==> config.mk <==
export PLATFORM = ihp-sg13g2
export DESIGN_NAME = piso_serializer_flat
export DESIGN_NICKNAME = d
export VERILOG_FILES = /design/src/rtl/piso_serializer_pkg.sv /design/src/rtl/piso_serializer_if.sv /design/src/rtl/piso_serializer_bit_tick_gen.sv /design/src/rtl/piso_serializer.sv /design/src/flat_wrapper.sv
export SDC_FILE = /design/constraint.sdc
export NUM_CORES = 1
export LEC_CHECK = 0
export CAP_MARGIN = 0
export CORE_ASPECT_RATIO = 1.1
export CORE_UTILIZATION = 35
export CTS_BUF_LIST = sg13g2_buf_2
export CTS_CLUSTER_SIZE = 8
export DETAILED_ROUTE_END_ITERATION = 10
export DONT_BUFFER_PORTS = 1
export PLACE_DENSITY = 0.53
export SYNTH_ARGS = -nofsm -noshare
export SYNTH_HDL_FRONTEND = slang
export SYNTH_SLANG_ARGS = --single-unit
==> constraint.sdc <==
create_clock -name clk -period 1.44 [get_ports clk]
set_clock_uncertainty 0.1 [all_clocks]
set_input_delay 0.288 -clock clk [delete_from_list [all_inputs] [get_ports clk]]
set_output_delay 0.288 -clock clk [all_outputs]
set_load 0.1 [all_outputs]
==> src/rtl/piso_serializer_pkg.sv <==
// -----------------------------------------------------------------------------
// piso_serializer_pkg
//   Shared definitions for the PISO framing stage: FSM state encoding, the
//   line levels used for start/stop/idle, and a counter-width helper.
//   The encodings and levels are shared with the downstream frame checker.
// -----------------------------------------------------------------------------
package piso_serializer_pkg;

  typedef enum logic [1:0] {
    ST_IDLE  = 2'd0,
    ST_START = 2'd1,
    ST_DATA  = 2'd2,
    ST_STOP  = 2'd3
  } state_e;

  localparam logic START_LVL = 1'b1;
  localparam logic STOP_LVL  = 1'b0;
  localparam logic IDLE_LVL  = 1'b0;

  // Width of a counter that must hold 0..n-1; never narrower than one bit.
  function automatic int cnt_width(input int n);
    if (n <= 1) begin
      return 1;
    end else begin
      return $clog2(n);
    end
  endfunction

endpackage

==> src/rtl/piso_serializer_if.sv <==
// -----------------------------------------------------------------------------
// piso_serializer_if
//   Parallel word handshake into the serializer.
//   in_data   WIDTH-bit word offered by the source
//   in_valid  source has a word on in_data
//   in_ready  serializer can take a word this cycle
//   master: word source; slave: serializer.
// -----------------------------------------------------------------------------
interface piso_serializer_if #(
  parameter int WIDTH = 8
);
  logic [WIDTH-1:0] in_data;
  logic             in_valid;
  logic             in_ready;

  modport master (output in_data, output in_valid, input in_ready);
  modport slave  (input in_data, input in_valid, output in_ready);
endinterface

==> src/rtl/piso_serializer_bit_tick_gen.sv <==
// -----------------------------------------------------------------------------
// bit_tick_gen
//   Bit-period divider. While en is high, div_cnt counts 0..CLKS_PER_BIT-1 and
//   tick is high in the last clock of each bit period. With CLKS_PER_BIT=1 the
//   tick is high on every enabled cycle.
//   clk   rising-edge clock
//   rst   synchronous active-high reset, clears div_cnt
//   en    count enable (the serializer's busy flag)
//   tick  one-cycle pulse at the end of each bit period
// -----------------------------------------------------------------------------
module bit_tick_gen
  import piso_serializer_pkg::*;
#(
  parameter int CLKS_PER_BIT = 1
) (
  input  logic clk,
  input  logic rst,
  input  logic en,
  output logic tick
);

  localparam int              DIV_W    = cnt_width(CLKS_PER_BIT);
  localparam logic [DIV_W-1:0] DIV_LAST = DIV_W'(CLKS_PER_BIT - 1);
  localparam logic [DIV_W-1:0] DIV_ONE  = DIV_W'(1);

  logic [DIV_W-1:0] div_cnt_r;

  // Divider counter: wraps at the end of each bit period, holds when disabled.
  always_ff @(posedge clk) begin
    if (rst) begin
      div_cnt_r <= '0;
    end else if (en) begin
      if (div_cnt_r == DIV_LAST) begin
        div_cnt_r <= '0;
      end else begin
        div_cnt_r <= div_cnt_r + DIV_ONE;
      end
    end else begin
      div_cnt_r <= div_cnt_r;
    end
  end

  // The tick is internal to the serializer; its outputs are registered from it.
  assign tick = en & (div_cnt_r == DIV_LAST);

endmodule

==> src/rtl/piso_serializer.sv <==
// -----------------------------------------------------------------------------
// piso_serializer
//   Parallel-in/serial-out framing stage. Each accepted word is sent on s_out
//   as: start bit (1), WIDTH data bits LSB first, stop bit (0), each bit held
//   for CLKS_PER_BIT clocks. The line idles low.
//   clk    rising-edge clock
//   rst    synchronous active-high reset
//   bus    word handshake (in_data, in_valid, in_ready), slave side
//   s_out  serial line to the downstream shift stage (registered)
//   busy   frame in progress (registered)
//   done   one-cycle pulse when the stop bit completes (registered)
// -----------------------------------------------------------------------------
module piso_serializer
  import piso_serializer_pkg::*;
#(
  parameter int WIDTH        = 8,
  parameter int CLKS_PER_BIT = 1
) (
  input  logic                 clk,
  input  logic                 rst,
  piso_serializer_if.slave     bus,
  output logic                 s_out,
  output logic                 busy,
  output logic                 done
);

  localparam int               BIT_W    = cnt_width(WIDTH);
  localparam logic [BIT_W-1:0] BIT_LAST = BIT_W'(WIDTH - 1);
  localparam logic [BIT_W-1:0] BIT_ONE  = BIT_W'(1);

  state_e             state_r,    state_s;
  logic [WIDTH-1:0]   shreg_r,    shreg_s;
  logic [BIT_W-1:0]   bit_cnt_r,  bit_cnt_s;
  logic               s_out_r,    s_out_s;
  logic               busy_r,     busy_s;
  logic               done_r,     done_s;
  logic               in_ready_r, in_ready_s;
  logic               tick_s;
  logic               accept_s;

  bit_tick_gen #(
    .CLKS_PER_BIT (CLKS_PER_BIT)
  ) u_tick (
    .clk  (clk),
    .rst  (rst),
    .en   (busy_r),
    .tick (tick_s)
  );

  assign accept_s = bus.in_valid & in_ready_r;

  // Next-state and next-output logic; s_out is computed one cycle ahead so the
  // line is driven straight from a flop.
  always_comb begin
    state_s    = state_r;
    shreg_s    = shreg_r;
    bit_cnt_s  = bit_cnt_r;
    s_out_s    = s_out_r;
    busy_s     = busy_r;
    done_s     = 1'b0;
    in_ready_s = in_ready_r;

    case (state_r)
      ST_IDLE: begin
        s_out_s = IDLE_LVL;
        busy_s  = 1'b0;
        if (accept_s) begin
          state_s    = ST_START;
          shreg_s    = bus.in_data;
          bit_cnt_s  = '0;
          s_out_s    = START_LVL;
          busy_s     = 1'b1;
          in_ready_s = 1'b0;
        end else begin
          // Also raises in_ready on the first cycle after reset.
          in_ready_s = 1'b1;
        end
      end

      ST_START: begin
        if (tick_s) begin
          state_s = ST_DATA;
          s_out_s = shreg_r[0];
        end else begin
          s_out_s = START_LVL;
        end
      end

      ST_DATA: begin
        if (tick_s) begin
          if (bit_cnt_r == BIT_LAST) begin
            state_s   = ST_STOP;
            s_out_s   = STOP_LVL;
            bit_cnt_s = '0;
          end else begin
            // Present the next bit now; the shift makes it shreg[0] afterwards.
            shreg_s   = shreg_r >> 1;
            bit_cnt_s = bit_cnt_r + BIT_ONE;
            s_out_s   = shreg_r[1];
          end
        end else begin
          s_out_s = s_out_r;
        end
      end

      ST_STOP: begin
        if (tick_s) begin
          state_s    = ST_IDLE;
          s_out_s    = IDLE_LVL;
          done_s     = 1'b1;
          in_ready_s = 1'b1;
          busy_s     = 1'b0;
        end else begin
          s_out_s = STOP_LVL;
        end
      end

      default: begin
        state_s    = ST_IDLE;
        s_out_s    = IDLE_LVL;
        busy_s     = 1'b0;
        in_ready_s = 1'b0;
        bit_cnt_s  = '0;
      end
    endcase
  end

  // State, datapath and output registers; reset abandons any frame in flight.
  always_ff @(posedge clk) begin
    if (rst) begin
      state_r    <= ST_IDLE;
      shreg_r    <= '0;
      bit_cnt_r  <= '0;
      s_out_r    <= IDLE_LVL;
      busy_r     <= 1'b0;
      done_r     <= 1'b0;
      in_ready_r <= 1'b0;
    end else begin
      state_r    <= state_s;
      shreg_r    <= shreg_s;
      bit_cnt_r  <= bit_cnt_s;
      s_out_r    <= s_out_s;
      busy_r     <= busy_s;
      done_r     <= done_s;
      in_ready_r <= in_ready_s;
    end
  end

  assign s_out        = s_out_r;
  assign busy         = busy_r;
  assign done         = done_r;
  assign bus.in_ready = in_ready_r;

endmodule

==> src/flat_wrapper.sv <==
// flat-port wrapper written by rule: the top's interface ports become plain ports
module piso_serializer_flat import piso_serializer_pkg::*;
#(
  parameter int WIDTH        = 8,
  parameter int CLKS_PER_BIT = 1
)
  (clk, rst, s_out, busy, done, bus_in_data, bus_in_valid, bus_in_ready);
  piso_serializer_if #(.WIDTH(WIDTH)) bus_i ();
  input  logic clk;
  input  logic rst;
  output logic s_out;
  output logic busy;
  output logic done;
  input wire logic [$bits(bus_i.in_data)-1:0] bus_in_data;
  input wire logic [$bits(bus_i.in_valid)-1:0] bus_in_valid;
  output wire logic [$bits(bus_i.in_ready)-1:0] bus_in_ready;
  assign bus_i.in_data = bus_in_data;
  assign bus_i.in_valid = bus_in_valid;
  assign bus_in_ready = bus_i.in_ready;
  piso_serializer #(.WIDTH(WIDTH), .CLKS_PER_BIT(CLKS_PER_BIT)) u_core (.clk(clk), .rst(rst), .bus(bus_i), .s_out(s_out), .busy(busy), .done(done));
endmodule
==> impl_table.tex, run 1 <==
\begin{tabular}{lr}
\hline
Metric & Value \\
\hline
\multicolumn{2}{l}{\textbf{Status}} \\
\quad Outcome & complete, no violations \\
\multicolumn{2}{l}{\textbf{Finish}} \\
\quad Share of final-layout standard cells stronger than drive strength 1 & 0.0620 \\
\quad Layout-stage area growth over the synthesis result & 10.8\% \\
\quad Ant. Diodes & 0 \\
\quad Final core occ & 0.416 \\
\quad Commonest cells after routing, fill and taps aside & dfrbpq\_1 (17), tiehi (17), nand2\_1 (16) \\
\quad Final net count & 139 \\
\multicolumn{2}{l}{\textbf{Logic synthesis}} \\
\quad Flop and latch count out of synthesis & 17 \\
\quad Synth warnings & 1 \\
\quad Share of the yosys chip area belonging to registers & 0.499 \\
\quad Post-synthesis average cell area & 16.2 µm² \\
\quad Netlist cell types & 21 \\
\quad Mapped cell area & 0.00167 mm² \\
\quad Synthesized netlist cell count & 103 \\
\multicolumn{2}{l}{\textbf{STA}} \\
\quad Clock period minus worst slack & 1.25 ns \\
\quad Final worst path period share & 0.868 \\
\quad Setup repair after global routing missed its margin & false \\
\quad Maximum frequency from static timing analysis & 800 MHz \\
\quad Pins over their fanout limit & 0 \\
\quad Slew of the pin with the lowest slew margin & 0.431 ns \\
\quad Final count of hold timing violations & 0 \\
\quad Hold WS & 0.0394 ns \\
\quad Worst rel slew slack & 0.828 \\
\quad TNS Setup & 0 ns \\
\quad Post-route setup slack & 0.190 ns \\
\quad Number of max-slew violations in the final report & 0 \\
\quad Finish-stage setup viols & 0 \\
\multicolumn{2}{l}{\textbf{GRT}} \\
\quad Aggregate global routing overflow & 0 \\
\quad Via count of the first global-routing pass & 735 \\
\quad Global-route wire length before repair & 4410 µm \\
\quad Initial antenna violation count & 0 \\
\quad All-layer global routing usage & 0.0387 \\
\quad Largest net degree at the start of global routing & 19 \\
\multicolumn{2}{l}{\textbf{Worst setup path}} \\
\quad Critical path class & register to register \\
\quad Series of cell instances along the critical path & buf\_1, nand2\_1, a221oi\_1, buf\_2, buf\_1, nand2\_1, a21oi\_1 \\
\quad CP max stage cell & dfrbpq\_1 \\
\quad Highest net fanout along the worst path & 8 \\
\quad CP peak stage delay & 0.27 ns \\
\quad Type of element capturing the critical path & register \\
\quad Worst path arrival time & 1.22 ns \\
\quad Worst path required time & 1.41 ns \\
\quad Startpoint types & register \\
\multicolumn{2}{l}{\textbf{Clocking}} \\
\quad CTS H-Tree Depth & 2 \\
\quad Hold Buf Count CTS & 0 \\
\quad Clock net sink count & 17 \\
\quad Clock tree from TritonCTS & built \\
\quad Cts bufs inserted & 5 \\
\quad Clock latency reported for the late side of the worst-skew pair & 0.19 ns \\
\quad Number of buffers between clock root and the deepest sink & 2 \\
\quad Clock transition at the registers of the reported paths & 0.06 ns \\
\quad Number of post-CTS setup repair buffers & 0 \\
\quad Cells resized by post-CTS repair & 0 \\
\quad Buffer cell driving the clock tree root & buf\_2 \\
\multicolumn{2}{l}{\textbf{Pwr}} \\
\quad Ratio of total power to cell area & 516 mW/mm² \\
\quad P\_int & 0.770 mW \\
\quad Proportion of power drawn by the clock network & 0.200 \\
\quad Switching Share & 0.193 \\
\quad Maximum vdd ir drop & 0.00194 V \\
\quad Sw power & 0.184 mW \\
\quad Leakage Power & 164 nW \\
\quad Total power draw & 0.954 mW \\
\quad Sequential share of power & 0.715 \\
\quad Comb pwr share & 0.084 \\
\multicolumn{2}{l}{\textbf{Die}} \\
\quad Row cnt & 18 \\
\quad Number of well taps & 0 \\
\quad Initial Util & 0.375 \\
\quad Horizontal die dimension & 101 µm \\
\quad Ports placed on the boundary & 15 \\
\quad Floorplan Core Area & 0.00444 mm² \\
\quad Total die area & 0.0108 mm² \\
\quad Die Y-Extent & 107 µm \\
\multicolumn{2}{l}{\textbf{Min path}} \\
\quad Class of the tightest hold or removal check & input port to register \\
\multicolumn{2}{l}{\textbf{Placement}} \\
\quad Number of input and output port buffers inserted & 0 \\
\quad Worst-case setup slack after placement & 0.212 ns \\
\quad Last weighted congestion value of the routability-driven placer & 0.453 \\
\quad DP HPWL & 1950 µm \\
\multicolumn{2}{l}{\textbf{Drt}} \\
\quad Post-detailed-routing wire length & 2630 µm \\
\quad Number of vias per cell after detailed routing & 5.53 \\
\quad Final antenna-violating net count & 0 \\
\quad Vias & 713 \\
\quad Final routed wire length divided by cell count & 20.4 µm \\
\quad Drt drc & 0 \\
\quad TritonRoute pass-1 iters & 4 \\
\quad Number of design-rule violations left by the first detailed-router iteration & 41 \\
\multicolumn{2}{l}{\textbf{Flow run}} \\
\quad Max-capacitance violation count & 0 \\
\hline
\end{tabular}
-- Yosys cell counts, drive strengths merged --
master   n  area share
mux2     9       0.098
nand3    1      0.0054
a21oi   14       0.076
tiehi    1      0.0044
and2     2       0.011
nand2   16       0.070
nor2b    1      0.0054
nand3b   1      0.0076
and3     1      0.0076
dfrbpq  17        0.50
nor3     7       0.038
or2      2       0.011
o21ai    4       0.022
a221oi   1      0.0087
nor2     4       0.017
a22oi    3       0.020
buf      6       0.037
nand2b   9       0.049
inv      4       0.013
-- power groups by stage --
stage                     logic [mW]  clock network (mW)  registers [mW]
final                         0.0804               0.191           0.682
after global routing          0.0891               0.220           0.683
after CTS                     0.0801               0.197           0.682
after detailed placement      0.0796                   0           0.694
after global placement        0.0795                   0           0.693
after floorplan               0.0579                   0           0.704
-- metal layers --
layer | routed length, µm | track usage | vias up
Metal5 | 0 | 0 | -
Metal4 | 31 | 0 | 0
Metal3 | 1150 | 0.0628 | 4
Metal2 | 1450 | 0.0981 | 315
Metal1 | - | - | 394
-- final timing paths --
kind                     startpoint           endpoint  slack [ns]  cells past startpoint
setup / recovery  u_core.state_r[1]  u_core.shreg_r[5]        0.19                      7
hold / removal                  rst  u_core.state_r[0]        0.04                      1
setup reg to reg  u_core.state_r[1]  u_core.shreg_r[5]        0.19                      7
hold reg to reg   u_core.shreg_r[2]  u_core.shreg_r[2]        0.20                      2
-- cells by family after synthesis --
family / count (synthesis) / synth area share
buf+inv: 10 / 0.0501
flops: 17 / 0.499
mux: 9 / 0.0979
other cells: 1 / 0.00435
simple gates: 44 / 0.222
compound gates: 22 / 0.126
-- layout make-up --
class / count / area, µm²
tie: 17 / 123
sequential: 17 / 833
clock buffer: 5 / 45.4
fill: 291 / 2590
timing repair buffer: 8 / 63.5
multi-input combinational: 75 / 744
clock inverter: 3 / 16.3
inverter: 4 / 21.8
-- critical path, delay by kind of cell, from the launching register on --
kind,cells,cell delay (ns)
AND/OR/NAND/NOR,2,0.14
flip-flops,1,0.27
buffers and inverters,3,0.39
AO/OA/AOI/OAI,2,0.22
-- sequential cells by signal, indices dropped and copies added, names as in the netlist --
name and count:
u_core.bit_cnt_r 3, u_core.done 1, u_core.state_r 2, u_core.s_out 1
u_core.busy 1, u_core.shreg_r 8, u_core.bus.in_ready 1
-- stage by stage --
stage	std cells	area (µm²)
3_5_place_dp	121	1790
2_1_floorplan	119	1780
3_3_place_gp	121	1790
6_report	129	1850
5_1_grt	129	1850
4_1_cts	129	1850
No activity file was read; power rests on OpenSTA's default activity.
==> inputs of run 2 (changes only) <==
CORE_AREA = 18 18 81 84   (was unset)
CORE_ASPECT_RATIO = unset   (was 1.1)
CORE_UTILIZATION = unset   (was 35)
DIE_AREA = 0 0 99 102   (was unset)
PLACE_DENSITY = 0.62   (was 0.53)
==> run 2 against run 1 <==
Against the previous run: count of clock-buffer cells in the layout unchanged; global-route usage increased by 0.16 points; sequential cell count unchanged; critical path type is now register to primary output; maximum frequency increased by 6.6%; highest routed layer unchanged; combinational power decreased by 0.6%; wire length decreased by 2.1%; worst setup slack improved by 0.077 ns; sequential share of layout area about the same; register-to-register slack improved by 0.10 ns; via count decreased by 1.7%; die area decreased by 6.7%; utilization increased by 4.4 points.
==> impl_table.tex, run 2 (synthesis results as in run 1) <==
\begin{tabular}{lr}
\hline
Metric & Value \\
\hline
\multicolumn{2}{l}{\textbf{Worst setup path}} \\
\quad Kind of cell with the highest combined delay on the critical path & buffers and inverters (unchanged) \\
\quad CP max stage cell & buf\_1 (was dfrbpq\_1) \\
\quad Worst path arrival time & 0.78 ns (was 1.22 ns) \\
\quad Startpoint types & register (unchanged) \\
\quad Highest net fanout along the worst path & 5 (was 8) \\
\quad Critical register-to-register path startpoint & u\_core.state\_r[1] (unchanged) \\
\quad Critical path class & register to primary output (was register to register) \\
\quad Type of element capturing the critical path & primary output (was register) \\
\quad Crit. Startpoint & u\_core.bus.in\_ready (was u\_core.state\_r[1]) \\
\quad CP peak stage delay & 0.36 ns (was 0.27 ns) \\
\quad Series of cell instances along the critical path & buf\_1 (was buf\_1, nand2\_1, a221oi\_1, buf\_2, buf\_1, nand2\_1, a21oi\_1) \\
\quad Critical path buffers and inverters & 1 (was 3) \\
\quad Worst path required time & 1.05 ns (was 1.41 ns) \\
\multicolumn{2}{l}{\textbf{Drt}} \\
\quad TritonRoute pass-1 iters & 4 (unchanged) \\
\quad Post-detailed-routing wire length & 2570 µm (was 2630 µm) \\
\quad Final routed wire length divided by cell count & 19.9 µm (was 20.4 µm) \\
\quad Number of vias per cell after detailed routing & 5.43 (was 5.53) \\
\quad Final antenna-violating net count & 0 (unchanged) \\
\quad Vias & 701 (was 713) \\
\quad Number of design-rule violations left by the first detailed-router iteration & 44 (was 41) \\
\quad Drt drc & 0 (unchanged) \\
\multicolumn{2}{l}{\textbf{Die}} \\
\quad Horizontal die dimension & 99 µm (was 101 µm) \\
\quad Total die area & 0.0101 mm² (was 0.0108 mm²) \\
\quad Ports placed on the boundary & 15 (unchanged) \\
\quad Number of well taps & 0 (unchanged) \\
\quad Die Y-Extent & 102 µm (was 107 µm) \\
\quad Row cnt & 17 (was 18) \\
\quad Floorplan Core Area & 0.00401 mm² (was 0.00444 mm²) \\
\quad Initial Util & 0.416 (was 0.375) \\
\multicolumn{2}{l}{\textbf{Clocking}} \\
\quad Number of buffers between clock root and the deepest sink & 2 (unchanged) \\
\quad Buffer cell driving the clock tree root & buf\_2 (unchanged) \\
\quad Cts bufs inserted & 5 (unchanged) \\
\quad Clock net sink count & 17 (unchanged) \\
\quad Hold Buf Count CTS & 0 (unchanged) \\
\quad Number of post-CTS setup repair buffers & 0 (unchanged) \\
\quad Cells resized by post-CTS repair & 0 (unchanged) \\
\quad Clock latency reported for the late side of the worst-skew pair & 0.19 ns (about the same) \\
\quad Clock tree from TritonCTS & built (unchanged) \\
\quad CTS H-Tree Depth & 2 (unchanged) \\
\quad Clock transition at the registers of the reported paths & 0.06 ns (about the same) \\
\multicolumn{2}{l}{\textbf{Pwr}} \\
\quad P\_int & 0.769 mW (was 0.770 mW) \\
\quad Maximum vdd ir drop & 0.00197 V (was 0.00194 V) \\
\quad Total power draw & 0.950 mW (was 0.954 mW) \\
\quad Switching Share & 0.190 (was 0.193) \\
\quad Leakage Power & 138 nW (was 164 nW) \\
\quad Ratio of total power to cell area & 515 mW/mm² (was 516 mW/mm²) \\
\quad Sequential share of power & 0.718 (was 0.715) \\
\quad Comb pwr share & 0.084 (about the same) \\
\quad Sw power & 0.180 mW (was 0.184 mW) \\
\quad Proportion of power drawn by the clock network & 0.198 (was 0.200) \\
\multicolumn{2}{l}{\textbf{STA}} \\
\quad Slew of the pin with the lowest slew margin & 0.438 ns (was 0.431 ns) \\
\quad Setup repair after global routing missed its margin & false (unchanged) \\
\quad Finish-stage setup viols & 0 (unchanged) \\
\quad TNS Setup & 0 ns (unchanged) \\
\quad Clock period minus worst slack & 1.17 ns (was 1.25 ns) \\
\quad Number of max-slew violations in the final report & 0 (unchanged) \\
\quad Worst rel slew slack & 0.825 (was 0.828) \\
\quad Hold WS & 0.0399 ns (was 0.0394 ns) \\
\quad Final worst path period share & 0.814 (was 0.868) \\
\quad Maximum frequency from static timing analysis & 853 MHz (was 800 MHz) \\
\quad Final count of hold timing violations & 0 (unchanged) \\
\quad Pins over their fanout limit & 0 (unchanged) \\
\quad Post-route setup slack & 0.267 ns (was 0.190 ns) \\
\multicolumn{2}{l}{\textbf{Finish}} \\
\quad Layout-stage area growth over the synthesis result & 10.7\% (was 10.8\%) \\
\quad Most flops, register & u\_core.shreg\_r (unchanged) \\
\quad Final net count & 139 (unchanged) \\
\quad Largest regs & u\_core.shreg\_r x8, u\_core.bit\_cnt\_r x3, u\_core.state\_r x2 (unchanged) \\
\quad Ant. Diodes & 0 (unchanged) \\
\quad Final core occ & 0.460 (was 0.416) \\
\quad Commonest cells after routing, fill and taps aside & dfrbpq\_1 (17), tiehi (17), nand2\_1 (16) (unchanged) \\
\quad Share of final-layout standard cells stronger than drive strength 1 & 0.0543 (was 0.0620) \\
\quad Max reg flops & 8 (unchanged) \\
\multicolumn{2}{l}{\textbf{GRT}} \\
\quad Aggregate global routing overflow & 0 (unchanged) \\
\quad Largest net degree at the start of global routing & 19 (unchanged) \\
\quad Initial antenna violation count & 0 (unchanged) \\
\quad All-layer global routing usage & 0.0404 (was 0.0387) \\
\quad Global-route wire length before repair & 4310 µm (was 4410 µm) \\
\quad Via count of the first global-routing pass & 753 (was 735) \\
\multicolumn{2}{l}{\textbf{Flow run}} \\
\quad Max-capacitance violation count & 0 (unchanged) \\
\multicolumn{2}{l}{\textbf{Status}} \\
\quad Outcome & complete, no violations (unchanged) \\
\multicolumn{2}{l}{\textbf{Min path}} \\
\quad Class of the tightest hold or removal check & input port to register (unchanged) \\
\quad Worst hold path startpoint & rst (unchanged) \\
\multicolumn{2}{l}{\textbf{Placement}} \\
\quad DP HPWL & 1930 µm (was 1950 µm) \\
\quad Worst-case setup slack after placement & 0.260 ns (was 0.212 ns) \\
\quad Last weighted congestion value of the routability-driven placer & 0.451 (was 0.453) \\
\quad Number of input and output port buffers inserted & 0 (unchanged) \\
\hline
\end{tabular}
==> run 2: changes by cell type in the layout (fill, tap and decap cells not counted) <==
cell   before  now
buf_1       5    6
buf_2       8    7
==> run 2: power by group through the flow <==
stage,clock (mW),combinational (mW),sequential [mW]
after detailed placement,0,0.0797,0.693
after floorplan,0,0.0579,0.704
after global placement,0,0.0786,0.693
after CTS,0.192,0.0802,0.682
after global routing,0.215,0.0887,0.683
final,0.188,0.0799,0.682
==> run 2: area by class of cell <==
class                      count  area [µm²]
clock buffer                   5        45.4
sequential                    17         833
inverter                       4        21.8
clock inverter                 3        16.3
multi-input combinational     75         744
fill                         260        2160
tie                           17         123
timing repair buffer           8        61.7
==> run 2: worst paths after layout <==
path	to	slack, ns	cells past startpoint
max	bus_in_ready	0.27	1
min	u_core.shreg_r[5]	0.04	1
max reg2reg	u_core.shreg_r[3]	0.29	5
min reg2reg	u_core.shreg_r[7]	0.20	2
==> run 2: stage by stage <==
stage                     area [µm²]  instances
final                           1850        129
after global routing            1850        129
after detailed placement        1780        121
after global placement          1780        121
after floorplan                 1780        119
after CTS                       1850        129
==> run 2: routing by layer <==
layer	share of wire	GRT usage	wire, µm	vias to the layer above
Metal5	0	0	0	-
Metal4	0.0093	0	24	0
Metal3	0.43	0.0635	1100	8
Metal2	0.56	0.102	1450	296
Metal1	-	-	-	397
==> inputs of run 3 (changes only) <==
PLACE_DENSITY = 0.64   (was 0.62)
clock period = 0.98 ns   (was 1.44 ns; I/O delays follow)
==> run 3 against run 2 <==
Against the previous run: the flow now finishes with violations (negative hold slack, negative setup slack); die area did not move; sequential share of layout area fell by 5.9 points; power rose by 52%; worst setup slack got worse by 0.37 ns; hold slack got worse by 0.089 ns; register-to-register slack got worse by 0.40 ns; combinational power rose by 120%; global-route usage rose by 0.39 points; first-iteration DRC count rose by 30%.
==> impl_table.tex, run 3 (synthesis results as in run 1) <==
\begin{tabular}{lr}
\hline
Metric & Value \\
\hline
\multicolumn{2}{l}{\textbf{Finish}} \\
\quad Final core occ & 0.534 (was 0.460) \\
\quad Share of final-layout standard cells stronger than drive strength 1 & 0.248 (was 0.0543) \\
\quad Largest regs & u\_core.shreg\_r x8, u\_core.bit\_cnt\_r x3, u\_core.state\_r x2 (unchanged) \\
\quad Ant. Diodes & 0 (unchanged) \\
\quad Most flops, register & u\_core.shreg\_r (unchanged) \\
\quad Finished Layout Cells & 149 (was 129) \\
\quad Final Instance Area & 0.00214 mm² (was 0.00185 mm²) \\
\quad Final net count & 159 (was 139) \\
\quad Commonest cells after routing, fill and taps aside & tiehi (17), buf\_1 (15), dfrbpq\_1 (13) (was dfrbpq\_1 (17), tiehi (17), nand2\_1 (16)) \\
\quad Layout-stage area growth over the synthesis result & 28.5\% (was 10.7\%) \\
\quad Max reg flops & 8 (unchanged) \\
\quad Most common library cell in the layout ignoring fill and taps & tiehi \\
\multicolumn{2}{l}{\textbf{GRT}} \\
\quad Aggregate global routing overflow & 0 (unchanged) \\
\quad Via count of the first global-routing pass & 799 (was 753) \\
\quad Initial antenna violation count & 0 (unchanged) \\
\quad All-layer global routing usage & 0.0442 (was 0.0404) \\
\quad Largest net degree at the start of global routing & 19 (unchanged) \\
\quad Global-route wire length before repair & 4780 µm (was 4310 µm) \\
\multicolumn{2}{l}{\textbf{Die}} \\
\quad Die Y-Extent & 102 µm (unchanged) \\
\quad Ports placed on the boundary & 15 (unchanged) \\
\quad Initial Util & 0.416 (unchanged) \\
\quad Row cnt & 17 (unchanged) \\
\quad Floorplan Core Area & 0.00401 mm² (unchanged) \\
\quad Total die area & 0.0101 mm² (unchanged) \\
\quad Horizontal die dimension & 99 µm (unchanged) \\
\quad Number of well taps & 0 (unchanged) \\
\multicolumn{2}{l}{\textbf{Drt}} \\
\quad Vias & 763 (was 701) \\
\quad Number of vias per cell after detailed routing & 5.12 (was 5.43) \\
\quad Post-detailed-routing wire length & 2820 µm (was 2570 µm) \\
\quad Final antenna-violating net count & 0 (unchanged) \\
\quad TritonRoute pass-1 iters & 4 (unchanged) \\
\quad Drt drc & 0 (unchanged) \\
\quad Final routed wire length divided by cell count & 19.0 µm (was 19.9 µm) \\
\quad Number of design-rule violations left by the first detailed-router iteration & 57 (was 44) \\
\multicolumn{2}{l}{\textbf{STA}} \\
\quad Worst rel slew slack & 0.915 (was 0.825) \\
\quad Slew of the pin with the lowest slew margin & 0.213 ns (was 0.438 ns) \\
\quad Pins over their fanout limit & 0 (unchanged) \\
\quad Hold WS & -0.0488 ns (was 0.0399 ns) \\
\quad Number of max-slew violations in the final report & 0 (unchanged) \\
\quad Maximum frequency from static timing analysis & 921 MHz \\
\quad Final worst path period share & 1.11 \\
\quad Final count of hold timing violations & 16 (was 0) \\
\quad Post-route setup slack & -0.106 ns (was 0.267 ns) \\
\quad Setup repair after global routing missed its margin & true (was false) \\
\quad Clock period minus worst slack & 1.09 ns \\
\quad Finish-stage setup viols & 9 (was 0) \\
\multicolumn{2}{l}{\textbf{Clocking}} \\
\quad Cts bufs inserted & 5 (unchanged) \\
\quad Buffer cell driving the clock tree root & buf\_2 (unchanged) \\
\quad Clock latency reported for the late side of the worst-skew pair & 0.19 ns (about the same) \\
\quad Clock transition at the registers of the reported paths & 0.06 ns (about the same) \\
\quad Clock net sink count & 17 (unchanged) \\
\quad CTS H-Tree Depth & 2 (unchanged) \\
\quad Number of buffers between clock root and the deepest sink & 2 (unchanged) \\
\quad Clock tree from TritonCTS & built (unchanged) \\
\multicolumn{2}{l}{\textbf{Min path}} \\
\quad Class of the tightest hold or removal check & input port to register (unchanged) \\
\quad Worst hold path startpoint & rst (unchanged) \\
\multicolumn{2}{l}{\textbf{Status}} \\
\quad Outcome & complete, but fails checks (was complete, no violations) \\
\quad Violated checks & negative hold slack, negative setup slack \\
\multicolumn{2}{l}{\textbf{Pwr}} \\
\quad Total power draw & 1.44 mW (was 0.950 mW) \\
\quad Leakage Power & 123 nW (was 138 nW) \\
\quad Ratio of total power to cell area & 674 mW/mm² (was 515 mW/mm²) \\
\quad Maximum vdd ir drop & 0.00306 V (was 0.00197 V) \\
\multicolumn{2}{l}{\textbf{Worst setup path}} \\
\quad Critical path class & register to register (was register to primary output) \\
\quad Critical register-to-register path startpoint & u\_core.state\_r[1] (unchanged) \\
\quad Kind of cell with the highest combined delay on the critical path & buffers and inverters (unchanged) \\
\quad Startpoint types & register (unchanged) \\
\quad CP max stage cell & dfrbpq\_2 (was buf\_1) \\
\quad Worst path arrival time & 1.06 ns (was 0.78 ns) \\
\quad Crit. Startpoint & u\_core.state\_r[1] (was u\_core.bus.in\_ready) \\
\quad Critical path buffers and inverters & 3 (was 1) \\
\quad Worst path required time & 0.95 ns (was 1.05 ns) \\
\quad Most Frequent Cell on Critical Path & buf\_2 \\
\quad Highest net fanout along the worst path & 8 (was 5) \\
\quad CP peak stage delay & 0.21 ns (was 0.36 ns) \\
\quad Type of element capturing the critical path & register (was primary output) \\
\quad Series of cell instances along the critical path & buf\_2, buf\_8, a221oi\_1, buf\_2, nand2\_1, a21oi\_1 (was buf\_1) \\
\multicolumn{2}{l}{\textbf{Placement}} \\
\quad DP HPWL & 2110 µm (was 1930 µm) \\
\quad Cells after DPL & 136 (was 121) \\
\quad Cell area reported after detailed placement & 0.00195 mm² (was 0.00178 mm²) \\
\quad Number of input and output port buffers inserted & 0 (unchanged) \\
\quad Last weighted congestion value of the routability-driven placer & 0.451 (about the same) \\
\multicolumn{2}{l}{\textbf{Flow run}} \\
\quad Max-capacitance violation count & 0 (unchanged) \\
\hline
\end{tabular}
==> run 3: cell types whose count changed in the layout (fill, tap and decap cells not counted), sizes merged <==
cell,change
buf,+20
==> run 3: what timing repair did <==
item	4_1_cts	5_1_grt
gates resized for setup	7	17
setup endpoints to repair	14	18
hold endpoints to repair	16	16
pin swaps	1	5
setup buffers	4	1
==> run 3: stage by stage <==
stage	setup WS, ns	hold WS, ns	setup TNS, ns
4_1_cts	-0.0868	-0.0455	-0.656
2_1_floorplan	-0.254	0.178	-2.06
5_1_grt	-0.161	-0.0590	-1.45
6_report	-0.106	-0.0488	-0.822
3_3_place_gp	-0.0232	0.155	-0.122
3_5_place_dp	-0.0751	0.157	-0.564
==> run 3: final timing paths <==
path | cells past startpoint | slack [ns] | endpoint
worst max-delay path | 6 | -0.11 | u_core.shreg_r[6]
worst min register to register | 2 | 0.20 | u_core.shreg_r[6]
worst min-delay path | 1 | -0.05 | u_core.shreg_r[4]
worst max register to register | 6 | -0.11 | u_core.shreg_r[6]
==> run 3: power breakdown <==
part / switching [mW] / internal (mW)
clock: 0.166 / 0.111
combinational: 0.0994 / 0.0784
sequential: 0.0126 / 0.976
total: 0.278 / 1.16
==> run 3: cell type report <==
type                       count  area, µm²
multi-input combinational     75        809
inverter                       4       21.8
timing repair buffer          28        287
fill                         243       1870
clock inverter                 3       16.3
clock buffer                   5       45.4
sequential                    17        840
tie                           17        123
==> run 3: metal layers <==
metal / GRT usage / routed length (µm)
Metal5: 0 / 0
Metal4: 0 / 12
Metal3: 0.0602 / 1080
Metal2: 0.123 / 1740
